[src/rtl/rfft_pkg.sv]
// rtl/rfft_pkg.sv - shared constants, FSM states, sample struct and bit-reverse helper for the rfft unload path
package rfft_pkg;

    localparam int ADDR_BIT   = 6;
    localparam int DATA_BIT   = 16;
    localparam int N          = 256;
    localparam int n          = 8;
    localparam int MEM_HEIGHT = N / 4;

    typedef enum logic [1:0] {
        IDLE,
        ISSUE,
        DRAIN
    } state_e;

    typedef struct packed {
        logic [DATA_BIT-1:0] r;
        logic [DATA_BIT-1:0] i;
        logic [n-1:0]        idx;
        logic                last;
    } sample_t;

    function automatic logic [n-1:0] bitrev(input logic [n-1:0] x);
        logic [n-1:0] y;
        for (int j = 0; j < n; j++) begin
            y[j] = x[n-1-j];
        end
        return y;
    endfunction

endpackage

[src/rtl/rfft_skid_fifo.sv]
// rtl/rfft_skid_fifo.sv - 2-entry sample FIFO with occupancy count and synchronous flush
module rfft_skid_fifo
    import rfft_pkg::*;
(
    input  logic       clk_i,
    input  logic       rst_i,
    input  logic       push_i,
    input  sample_t    data_i,
    input  logic       pop_i,
    output sample_t    data_o,
    output logic [1:0] count_o
);

    sample_t    mem_q [2];
    logic       wr_ptr_q;
    logic       rd_ptr_q;
    logic [1:0] count_q;

    always_ff @(posedge clk_i) begin
        if (rst_i) begin
            mem_q[0] <= '0;
            mem_q[1] <= '0;
            wr_ptr_q <= 1'b0;
            rd_ptr_q <= 1'b0;
            count_q  <= 2'd0;
        end else begin
            if (push_i) begin
                mem_q[wr_ptr_q] <= data_i;
                wr_ptr_q        <= ~wr_ptr_q;
            end
            if (pop_i) begin
                rd_ptr_q <= ~rd_ptr_q;
            end
            count_q <= count_q + {1'b0, push_i} - {1'b0, pop_i};
        end
    end

    // Empty head reads as zero so the stream outputs are 0 whenever nothing is valid.
    assign data_o  = (count_q != 2'd0) ? mem_q[rd_ptr_q] : '0;
    assign count_o = count_q;

endmodule

[src/rtl/rfft_result_reader.sv]
// rtl/rfft_result_reader.sv - reads rfft_4pt banks in frequency order and streams samples out
// RFFT_BITREV_EN defined: bit-reversed fetch (natural order); undefined: raw storage order.
module rfft_result_reader
    import rfft_pkg::*;
(
    input  logic                  clk,
    input  logic                  rst,
    input  logic                  start,
    output logic                  busy,
    output logic                  done,
    output logic                  re,
    output logic [ADDR_BIT*4-1:0] addr_read,
    input  logic [DATA_BIT-1:0]   mem0,
    input  logic [DATA_BIT-1:0]   mem1,
    input  logic [DATA_BIT-1:0]   mem2,
    input  logic [DATA_BIT-1:0]   mem3,
    input  logic [DATA_BIT-1:0]   mem0_i,
    input  logic [DATA_BIT-1:0]   mem1_i,
    input  logic [DATA_BIT-1:0]   mem2_i,
    input  logic [DATA_BIT-1:0]   mem3_i,
    output logic [DATA_BIT-1:0]   out_r,
    output logic [DATA_BIT-1:0]   out_i,
    output logic [n-1:0]          out_idx,
    output logic                  out_valid,
    input  logic                  out_ready,
    output logic                  out_last
);

    localparam logic [n-1:0] K_LAST = n'(N - 1);

    state_e       state_q, state_d;
    logic [n-1:0] k_issue_q, k_issue_d;
    logic [n-1:0] k_rd_q;
    logic [1:0]   bank_q;
    logic         inflight_q;
    logic [n-1:0] r;
    logic         issue;
    logic         pop;
    logic [1:0]   fifo_count;
    sample_t      push_data;
    sample_t      head;

`ifdef RFFT_BITREV_EN
    assign r = bitrev(k_issue_q);
`else
    assign r = k_issue_q;
`endif

    assign out_valid = (fifo_count != 2'd0);
    assign pop       = out_valid && out_ready;

    always_comb begin
        state_d   = state_q;
        k_issue_d = k_issue_q;
        issue     = 1'b0;
        done      = 1'b0;
        case (state_q)
            IDLE: begin
                if (start) begin
                    state_d   = ISSUE;
                    k_issue_d = '0;
                end
            end
            ISSUE: begin
                // Credit counts buffered plus in-flight samples, freeing a slot on this cycle's pop.
                issue = (3'(fifo_count) + 3'(inflight_q) - 3'(pop)) < 3'd2;
                if (issue) begin
                    if (k_issue_q == K_LAST) begin
                        state_d = DRAIN;
                    end else begin
                        k_issue_d = k_issue_q + n'(1);
                    end
                end
            end
            DRAIN: begin
                if (fifo_count == 2'd0 && !inflight_q) begin
                    done    = 1'b1;
                    state_d = IDLE;
                end
            end
            default: state_d = IDLE;
        endcase
    end

    always_ff @(posedge clk) begin
        if (rst) begin
            state_q    <= IDLE;
            k_issue_q  <= '0;
            k_rd_q     <= '0;
            bank_q     <= 2'd0;
            inflight_q <= 1'b0;
        end else begin
            state_q    <= state_d;
            k_issue_q  <= k_issue_d;
            inflight_q <= issue;
            if (issue) begin
                bank_q <= r[n-1:n-2];
                k_rd_q <= k_issue_q;
            end
        end
    end

    assign busy      = (state_q != IDLE);
    assign re        = issue;
    assign addr_read = issue ? {4{r[ADDR_BIT-1:0]}} : '0;

    always_comb begin
        push_data      = '0;
        push_data.idx  = k_rd_q;
        push_data.last = (k_rd_q == K_LAST);
        case (bank_q)
            2'd0:    begin push_data.r = mem0; push_data.i = mem0_i; end
            2'd1:    begin push_data.r = mem1; push_data.i = mem1_i; end
            2'd2:    begin push_data.r = mem2; push_data.i = mem2_i; end
            default: begin push_data.r = mem3; push_data.i = mem3_i; end
        endcase
    end

    rfft_skid_fifo u_fifo (
        .clk_i   (clk),
        .rst_i   (rst),
        .push_i  (inflight_q),
        .data_i  (push_data),
        .pop_i   (pop),
        .data_o  (head),
        .count_o (fifo_count)
    );

    assign out_r    = head.r;
    assign out_i    = head.i;
    assign out_idx  = head.idx;
    assign out_last = head.last;

endmodule

[config.mk]
export PLATFORM = asap7
export DESIGN_NAME = rfft_result_reader
export DESIGN_NICKNAME = d
export VERILOG_FILES = /design/src/rtl/rfft_pkg.sv /design/src/rtl/rfft_skid_fifo.sv /design/src/rtl/rfft_result_reader.sv
export SDC_FILE = /design/constraint.sdc
export NUM_CORES = 1
export LEC_CHECK = 0
export BUFFER_PORTS_ARGS = -buffer_cell BUFx2_ASAP7_75t_R
export CORE_MARGIN = 1.5
export CORE_UTILIZATION = 58
export CORNER = WC
export DETAILED_ROUTE_END_ITERATION = 12
export GPL_ROUTABILITY_DRIVEN = 0
export PLACE_DENSITY_LB_ADDON = 0.05
export RECOVER_POWER = 25
export SYNTH_ARGS = -nofsm -noshare
export SYNTH_HDL_FRONTEND = slang
export SYNTH_SLANG_ARGS = --single-unit
[constraint.sdc]
# times in ps, capacitances in fF
create_clock -name clk -period 1110 [get_ports clk]
set_clock_uncertainty 5 [all_clocks]
set_input_delay 55.5 -clock clk [delete_from_list [all_inputs] [get_ports clk]]
set_output_delay 55.5 -clock clk [all_outputs]
set_load 1 [all_outputs]
; ---- After elaboration in Yosys (flattened, before gate mapping)
; Memories as Yosys holds them, arrays and structs flattened. A register that Yosys moved wholly into a read port is not among the register bits.
; Cells that the tools add are included.
[word_totals]
mem_count = 1
wordCells = 65
inputBits = 132
ram_bits = 82
reg_bits = 25
[mem_list]
columns = name, words, width, read_ports, rd_ports_with_merged_regs, wr, line_no
row1 = u_fifo.mem_q, 2, 41, 1, 1, 2, rfft_skid_fifo.sv:14  ; sample_t mem_q [2];
[op_classes]
n_eq_ne = 11
muxes = 25
n_addsub = 5
bitwise = 2
order_cmp = 1
reduce_logical = 12
[ops]
columns = cell, n
row1 = $pmux 32 s3, 1
row2 = $mux 41, 2
row3 = $reduce_or 41->1, 1
row4 = $mux 24, 1
row5 = $mux 8, 3
row6 = $eq 8x8->1 const B, 2
row7 = $pmux 8 s2, 1
row8 = $mux 1, 12
row9 = $ne 2x2->1 const B, 5
row10 = $add 8x1->8 const B, 1
row11 = $mux 2, 4
row12 = $reduce_and 4->1, 2
row13 = $logic_not 2->1, 3
row14 = $pmux 2 s3, 1
row15 = $reduce_bool 2->1, 3
row16 = $eq 2x1->1 const B, 2
row17 = $eq 2x2->1 const B, 2
row18 = $add 2x1->3, 1
row19 = $lt 3x2->1 const B, 1
row20 = $sub 3x1->3, 1
row21 = $add 2x1->2, 1
row22 = $logic_and 1x1->1, 2
row23 = $not 1->1, 2
row24 = $sub 2x1->2, 1
row25 = $logic_not 1->1, 1

; ---- Logic depth before layout (Yosys ltp)
; Gate-level depths: netlist of run 1.
[logic_depth]
depth_word = 6
depth_mapped = 7

; ---- Modules after synthesis
; Synthesis of run 1 repeated with hierarchy kept, for this count alone.
[hier_totals]
cells_unflattened = 929
area_unflattened_um2 = 105.792
[modules_own_cells]
columns = mod, area_per_inst_um2, n_inst, cells_per_inst
row1 = rfft_skid_fifo, 69.794, 1, 563
row2 = rfft_result_reader, 35.998, 1, 366

; ---- Worst setup path after synthesis of run 1
; Ideal clock, no wire load.
[synth_timing]
path_type = flip-flop to flip-flop
start = register k_issue_q[0]
end = register k_issue_q[1]
path_stages_with_launch = 6
path_buffers = 0
required_ps = 1094.8
period_less_slack_ps = 425.4
arrival_ps = 410.2
setup_slack_ps = 684.6
cell_sequence = DFFHQNx1 > OR4x1 > OR5x1 > OA211x2 > AND3x1 > AO221x1
[synth_between]
elab_chain_len = 4
word_cells_on_any_way = 7
cone_classes = add/sub (1) / eq/ne (2) / mux (3) / reduce/logical (1)
[synth_lines]
columns = element, line_no
row1 = start: declaration, rfft_result_reader.sv:32  ; logic [n-1:0] k_issue_q, k_issue_d;
row2 = start signal: assignment, rfft_result_reader.sv:94  ; k_issue_q <= k_issue_d;
row3 = $add 8x1->8, rfft_result_reader.sv:71  ; k_issue_d = k_issue_q + n'(1);
row4 = $mux 8, rfft_result_reader.sv:68  ; if (k_issue_q == K_LAST) begin
row5 = $mux 8, rfft_result_reader.sv:67  ; if (issue) begin
row6 = $pmux 8 s2, rfft_result_reader.sv:57  ; case (state_q)
; Several ways; a longest one is shown, not always the timed one. The select of a mux whose other input is x is not followed.
; A chain may end at the register's enable or synchronous reset.

==> impl_metrics.yaml, run 1 <==
routing:
  wl_m2_um: 785
  drt_pass1_iterations: 5
  viasPerCell: 7.08
  wirelength_um: 1960
  m3_wirelength_um: 855
  wl_per_cell_um: 2.04
  first_iter_violations: 177
  drc: 0
  ant_nets: 0
  m4_length_um: 228
  detailroute.via_count: 6830
timing:
  finalSetupViolations: 0
  finalCritPeriodShare_pct: 59.9
  slew_violations: 34
  tns_ps: 0
  tightest_slew_ps: 325
  holdWs_ps: 14.4
  rsz0062_at_grt: "false"
  hold_viol: 0
  fin_crit_ps: 665
  maxSlewHeadroom_pct: -1.44
  fmax_mhz: 1500
final_layout:
  drive_above_1_share_pct: 38.4
  syn_to_final_growth_pct: 13.8
  final_util_pct: 67.7
  diodes: 0
  fin_nets: 1002
power:
  vdd_drop_max_uv: 803
  p_leak_nw: 1340
  power_per_cell_area_mw_per_mm2: 1850
synthesis:
  synth_flop_cell: "DFFHQNx1"
  syn_area_um2: 89.8
  synth-compound-area-share_pct: 33.7
  synth_area_leader_cell: "DFFHQNx1"
  yosysWarnings: 1
  synth_fa_ha_area_share_pct: 0
  ys_async_sr_fraction_pct: 0
  synth_area_leaders: "DFFHQNx1 (34%), OAI22x1 (13%), OA211x2 (11%), BUFx2 (9.7%), NAND2x1 (7.7%)"
  synthCells: 770
  synth_top_area_share_pct: 34.4
  synth-seq-cells: 106
  synth_commonest_cells: "INVx1 (123), BUFx2 (120), DFFHQNx1 (106), OAI22x1 (82), OA211x2 (81)"
  ys_seq_area_share_pct: 34.4
  synth_comb_area_leader: "compound AO/OA/AOI/OAI gates"
  yosys.area_share.simple_pct: 15.7
  synthXorXnorAreaFrac_pct: 0.357
  ys_types: 22
  synth_most_common_cell: "INVx1"
  syn_area_per_cell_um2: 0.117
  synth_fp_nets: 902
floorplan:
  dieArea_um2: 238
  start_util_pct: 59.5
  ios: 201
  fp.coreArea_um2: 151
  die_width_um: 15.4
  row_count: 45
  fp.dieH_um: 15.4
global_route:
  grt_use_total_pct: 9.68
  grt_pass1_vias: 6260
  grt_pass1_wl_um: 3090
  gr-total-overflow: 0
  grt_max_degree: 82
cts:
  clk_latency_ps: 102
  cts_tree: "built"
  cts_root_buf: "BUFx4"
  clock_path_buffers: 2
  cts.sinks: 106
  numCtsBuffers: 9
  clk_pin_slew_ps: 51
  cts_setup_buffers: 0
  htreeDepth: 3
worst_setup_path:
  crit_chain: "BUFx2 > NAND2x1 > OA211x2 > BUFx2"
  crit_slowest_cell: "DFFHQNx3"
  r2r_cells: 4
  crit_top_cell: "BUFx2"
  worstPathArrival_ps: 605
  crit_type: "register to output pin"
  critPathMaxFanout: 45
  required_ps: 1050
  cp-start-kind: "register"
  critical_path.max_stage_delay_ps: 193
  critPathCaptureType: "output pin"
place:
  numPortBuffers: 200
  hpwl_um: 1440
hold_path:
  hold_depth: 3
  hold_path_class: "input pin to register"
run_status:
  outcome: "finished with violations"
  violations: "slew limit"
run:
  cap_violations: 0
==> path summary, 6_finish.rpt <==
kind	start	endpoint	slack, ps
setup reg to reg	k_rd_q[6]	u_fifo.mem_q[1][13]	488
hold / removal	out_ready	register	14
setup / recovery	register	out_idx[2]	445
hold reg to reg	u_fifo.mem_q[1][34]	u_fifo.mem_q[1][34]	72
==> through the flow <==
stage	setup slack [ps]	area [um^2]	total power, mW	std cells
after global routing	425	102	0.194	965
after detailed placement	551	99.0	0.137	947
after CTS	450	102	0.189	965
after global placement	567	99.0	0.137	947
final	445	102	0.189	965
after floorplan	685	89.8	0.128	770
==> flip-flops by register name, summed over array words and instances (netlist names), named ones only <==
name             flops
u_fifo.mem_q        82
inflight_q           1
state_q              2
u_fifo.wr_ptr_q      1
k_rd_q               8
u_fifo.rd_ptr_q      1
u_fifo.count_o       2
k_issue_q            8
==> per-layer routing <==
| layer | vias up | GRT usage (%) | share of wire (%) |
|---|---|---|---|
| M7 | - | 0 | 0 |
| M3 | 433 | 17.6 | 44 |
| M2 | 3560 | 22.3 | 40 |
| M6 | 0 | 0 | 0 |
| M1 | 2734 | - | - |
| M5 | 0 | 3.63 | 4.8 |
| M4 | 103 | 3.95 | 12 |
==> cells by family after synthesis <==
family | Yosys count
compound gates | 259
flops | 106
buf+inv | 244
xor+xnor | 2
simple gates | 159
==> cell type report <==
type                       instances  area, um^2
fill                             855        48.8
multi-input combinational        420        44.7
sequential                       106        31.0
timing repair buffer             209        15.3
inverter                         124        5.42
tap                               90        2.62
clock inverter                     6        1.72
clock buffer                      10        1.36
==> repair_timing <==
item / in CTS / in global routing
endpoints found under the hold margin: 1 / 0
hold buffers: 2 / 0
gates resized for setup: 0 / 0
==> critical path, delay by kind of cell, from the launching register on <==
kind	cells	cell delay (ps)
buffers and inverters	2	191
AOI/OAI and AO/OA	1	66
DFF	1	193
and+or+nand+nor	1	29
==> report_power, final <==
group / total [mW] / switching [mW] / internal [mW]
registers: 0.0970 / 0.00437 / 0.0923
clock network: 0.0554 / 0.0331 / 0.0222
logic: 0.0368 / 0.0181 / 0.0177
total: 0.189 / 0.0556 / 0.132
==> cell usage in the layout (no fill, tap or decap), types with 4 or more instances in the layout <==
cell type / n
CKINVDCx5p33: 4
NAND2x1: 79
NOR2x1: 43
BUFx2: 206
AO21x1: 75
OAI22x1: 82
OA21x2: 13
AND3x1: 15
BUFx4: 9
AND2x2: 8
OR3x1: 5
OA211x2: 81
DFFHQNx1: 103
INVx1: 124
(Power assumes the default switching activity.)
==> inputs of run 2 (changes only) <==
- CORE_UTILIZATION: 58 -> 49
- clock period: 1110 -> 590 ps (I/O delays scaled with it)
==> run 2 against run 1 <==
Register-to-register slack lost 420 ps. The run still ends with slew limit unresolved. Final area grew 1.3%. Clock-buffer cell count shrank 1. Critical path depth is the same. Via count grew 1.1%. Die area grew 15%. Largest cell class unchanged. Non-clock buffer count grew 18. Utilization shrank 9.8 points. Combinational power grew 97%. Hold slack lost 10 ps. Final cell count grew 2.7%.
==> impl_metrics.yaml, run 2 (synthesis results as in run 1) <==
run_status:
  outcome: "finished with violations"
  violations: "slew limit"
timing:
  hold_viol: 0
  fin_crit_ps: 540
  maxSlewHeadroom_pct: -22.2
  finalSetupViolations: 0
  worst_slack_ps: 49.9
  finalCritPeriodShare_pct: 91.5
  fmax_mhz: 1850
  holdWs_ps: 3.99
  rsz0062_at_grt: "false"
  tightest_slew_ps: 391
  slew_violations: 20
  tns_ps: 0
cts:
  clk_pin_slew_ps: 52
  cts_hold_buf: 9
  clk_latency_ps: 100
  cts.sinks: 106
  cts_setup_buffers: 0
  cts_root_buf: "BUFx4"
  numCtsBuffers: 9
  post_cts_resized: 0
  htreeDepth: 3
  clock_path_buffers: 2
  cts_tree: "built"
place:
  numPortBuffers: 200
  pre_cts_ws_ps: 145
  hpwl_um: 1590
final_layout:
  final_cell_mix: "BUFx2 (218), INVx1 (123), DFFHQNx1 (103)"
  layout_commonest_cell: "BUFx2"
  diodes: 0
  drive_above_1_share_pct: 39.5
  syn_to_final_growth_pct: 15.3
  reg.largest.list: "u_fifo.mem_q (82), k_issue_q (8), k_rd_q (8)"
  fin_nets: 1020
  largest_reg_flops: 82
  top_register: "u_fifo.mem_q"
worst_setup_path:
  cp-start-kind: "register"
  crit_slowest_cell: "DFFHQNx1"
  r2r_cells: 4
  crit_chain: "NAND2x1 > BUFx5 > OA211x2 > BUFx2"
  critical_path.max_stage_delay_ps: 116
  required_ps: 556
  critPathCaptureType: "output pin"
  crit_type: "register to output pin"
  worstPathArrival_ps: 506
  critPathMaxFanout: 24
routing:
  drc: 0
  wl_m2_um: 847
  detailroute.via_count: 6903
  wl_per_cell_um: 2.14
  route.top_layer_used: "M5"
  wirelength_um: 2120
  drt_pass1_iterations: 4
  ant_nets: 0
  m4_length_um: 195
  m3_wirelength_um: 955
  first_iter_violations: 169
  viasPerCell: 6.97
hold_path:
  hold_depth: 5
  hold_path_class: "input pin to register"
power:
  power.total_mw: 0.346
  power_per_cell_area_mw_per_mm2: 3340
  vdd_drop_max_uv: 1250
  p_leak_nw: 1360
floorplan:
  ios: 201
  dieArea_um2: 273
  start_util_pct: 50.3
  row_count: 49
  fp.coreArea_um2: 179
  fp.dieH_um: 16.5
  die_width_um: 16.5
global_route:
  gr-total-overflow: 0
  grt_pass1_vias: 6537
  grt_pass1_wl_um: 3300
  grt_max_degree: 38
  grt_use_total_pct: 9.08
run:
  cap_violations: 0
==> run 2: cell count changes in the layout (fill, tap and decap cells not counted), sizes merged <==
cell / change
CKINVDC: -1
INV: +2
BUF: +17
==> run 2: layout make-up <==
class	instances	area, um^2
Tap cell	98	2.86
Clock inverter	7	1.63
Timing Repair Buffer	227	17.0
Clock buffer	9	0.919
Sequential cell	106	31.0
Inverter	124	5.44
Fill cell	1003	75.1
Multi-Input combinational cell	420	44.7
==> run 2: path summary, 6_finish.rpt <==
| check | start | to | slack (ps) |
|---|---|---|---|
| setup / recovery | u_fifo.count_o[0] | out_i[4] | 50 |
| hold / removal | mem2[11] | u_fifo.mem_q[0][36] | 4 |
| setup reg to reg | inflight_q | u_fifo.mem_q[1][15] | 65 |
| hold reg to reg | u_fifo.mem_q[1][17] | u_fifo.mem_q[1][17] | 71 |
==> run 2: stage by stage <==
step                cell area, um^2  instances  utilization [%]
global route                    103        991             57.9
CTS                             103        989             57.9
finish                          103        991             57.9
global placement                100        964             56.1
detailed placement              100        964             56.1
floorplan                      89.8        770                -
==> run 2: power breakdown <==
group          switching, mW  internal [mW]
registers            0.00595          0.174
logic                 0.0373         0.0341
clock network         0.0638         0.0297
total                  0.107          0.237
==> run 2: metal layers <==
metal | vias up | track usage (%)
M1 | 2770 | -
M2 | 3606 | 20.6
M3 | 411 | 16.9
M4 | 116 | 3.32
M5 | 0 | 3.68
M6 | 0 | 0
M7 | - | 0
==> run 2: critical path, delay by kind of cell (launching register included) <==
| kind | cells | cell delay (ps) |
|---|---|---|
| AOI/OAI and AO/OA | 1 | 50 |
| buffers and inverters | 2 | 123 |
| DFF | 1 | 116 |
| and+or+nand+nor | 1 | 113 |
==> inputs of run 3 (changes only) <==
- CORE_MARGIN: 1.5 -> unset
- CORE_UTILIZATION: 49 -> 50
- CTS_BUF_LIST: unset -> BUFx8_ASAP7_75t_R
- CTS_CLUSTER_SIZE: unset -> 12
==> run 3 against run 2 <==
Utilization fell by 0.089 points. Hold slack improved by 7.9 ps. Wire length fell by 6.6%. Register-to-register slack got worse by 6 ps. Maximum frequency rose by 1.7%. Global-route usage rose by 1.1 points. The run still ends with slew limit unresolved.
==> impl_metrics.yaml, run 3 (synthesis results as in run 1) <==
floorplan:
  dieArea_um2: 237
  start_util_pct: 50.9
  fp.dieH_um: 15.4
  ios: 201
  fp.coreArea_um2: 176
  row_count: 49
  die_width_um: 15.4
worst_setup_path:
  crit_slowest_cell: "AO21x1"
  required_ps: 654
  worstPathArrival_ps: 595
  cp-start-kind: "register"
  critPathCaptureType: "register"
  critical_path.max_stage_delay_ps: 185
  critPathMaxFanout: 19
  crit_type: "register to register"
  crit_chain: "INVx1 > AO21x1 > BUFx3 > OAI22x1"
routing:
  drc: 0
  viasPerCell: 7.05
  first_iter_violations: 150
  wl_per_cell_um: 2.02
  drt_pass1_iterations: 4
  ant_nets: 0
  detailroute.via_count: 6902
  wirelength_um: 1980
global_route:
  gr-total-overflow: 0
  grt_use_total_pct: 10.1
  grt_max_degree: 80
  grt_pass1_vias: 6673
  grt_pass1_wl_um: 3230
power:
  p_leak_nw: 1360
  vdd_drop_max_uv: 1340
  power.total_mw: 0.358
  power_per_cell_area_mw_per_mm2: 3510
timing:
  rsz0062_at_grt: "false"
  fin_crit_ps: 531
  maxSlewHeadroom_pct: -19.4
  hold_viol: 0
  finalCritPeriodShare_pct: 90.0
  fmax_mhz: 1880
  tightest_slew_ps: 382
  tns_ps: 0
  slew_violations: 20
  finalSetupViolations: 0
cts:
  clk_latency_ps: 79
  cts_hold_buf: 2
  clock_path_buffers: 2
  cts_root_buf: "BUFx8"
  cts_tree: "built"
  cts.sinks: 106
  cts_setup_buffers: 0
  clk_pin_slew_ps: 30
  htreeDepth: 3
  numCtsBuffers: 9
  post_cts_resized: 0
final_layout:
  diodes: 0
  layout_commonest_cell: "BUFx2"
  final_cells: 979
  drive_above_1_share_pct: 38.7
  largest_reg_flops: 82
  syn_to_final_growth_pct: 13.7
  fin_nets: 1008
  top_register: "u_fifo.mem_q"
  reg.largest.list: "u_fifo.mem_q (82), k_issue_q (8), k_rd_q (8)"
  final_cell_mix: "BUFx2 (208), INVx1 (123), DFFHQNx1 (103)"
place:
  hpwl_um: 1440
  placed_cells: 961
  numPortBuffers: 200
hold_path:
  hold_path_class: "input pin to register"
run:
  cap_violations: 0
run_status:
  violations: "slew limit"
  outcome: "finished with violations"
==> run 3: cell count changes in the layout (fill, tap and decap cells not counted), sizes merged <==
cell and delta:
CKINVDC -4, INV +4, BUF -12
==> run 3: where the power goes <==
part,leakage (nW),switching (mW),internal (mW)
logic,1040,0.0374,0.0332
clock network,40.7,0.0603,0.0461
registers,274,0.00526,0.175
==> run 3: per-stage QoR <==
step / setup WS [ps] / instance area (um^2) / hold slack, ps / utilization (%)
2_1_floorplan: 165 / 89.8 / 55.2 / -
3_3_place_gp: 153 / 99.8 / 65.2 / 56.5
3_5_place_dp: 146 / 99.8 / 66.8 / 56.5
4_1_cts: 99.3 / 102 / 8.36 / 57.9
5_1_grt: 40.4 / 102 / 10.8 / 57.8
6_report: 59.0 / 102 / 11.9 / 57.8
==> run 3: worst paths after layout <==
path | startpoint | cells after the start | endpoint | slack [ps]
hold reg to reg | u_fifo.mem_q[1][29] | 1 | u_fifo.mem_q[1][29] | 72
hold / removal | out_ready | 3 | register | 12
setup reg to reg | inflight_q | 4 | u_fifo.mem_q[1][0] | 59
setup / recovery | inflight_q | 4 | u_fifo.mem_q[1][0] | 59
==> run 3: final cells by class <==
type,instances,area (um^2)
Fill cell,1024,74.4
Multi-Input combinational cell,420,44.7
Sequential cell,106,31.0
Timing Repair Buffer,215,15.9
Inverter,124,5.44
Tap cell,98,2.86
Clock buffer,9,1.57
Clock inverter,7,0.656
==> run 3: routing by layer <==
layer / wire [um] / GRT usage (%) / vias to the layer above / share of wire [%]
M7: 0 / 0 / - / 0
M1: - / - / 2746 / -
M6: 0 / 0 / 0 / 0
M2: 790 / 23.9 / 3600 / 40
M4: 210 / 3.68 / 112 / 11
M5: 86 / 3.05 / 0 / 4.3
M3: 891 / 19.0 / 444 / 45
==> run 3: worst max-delay path: cells and delay by family (launching register included) <==
family / cells / cell delay (ps)
AOI/OAI and AO/OA: 2 / 218
buffers and inverters: 2 / 174
DFF: 1 / 113
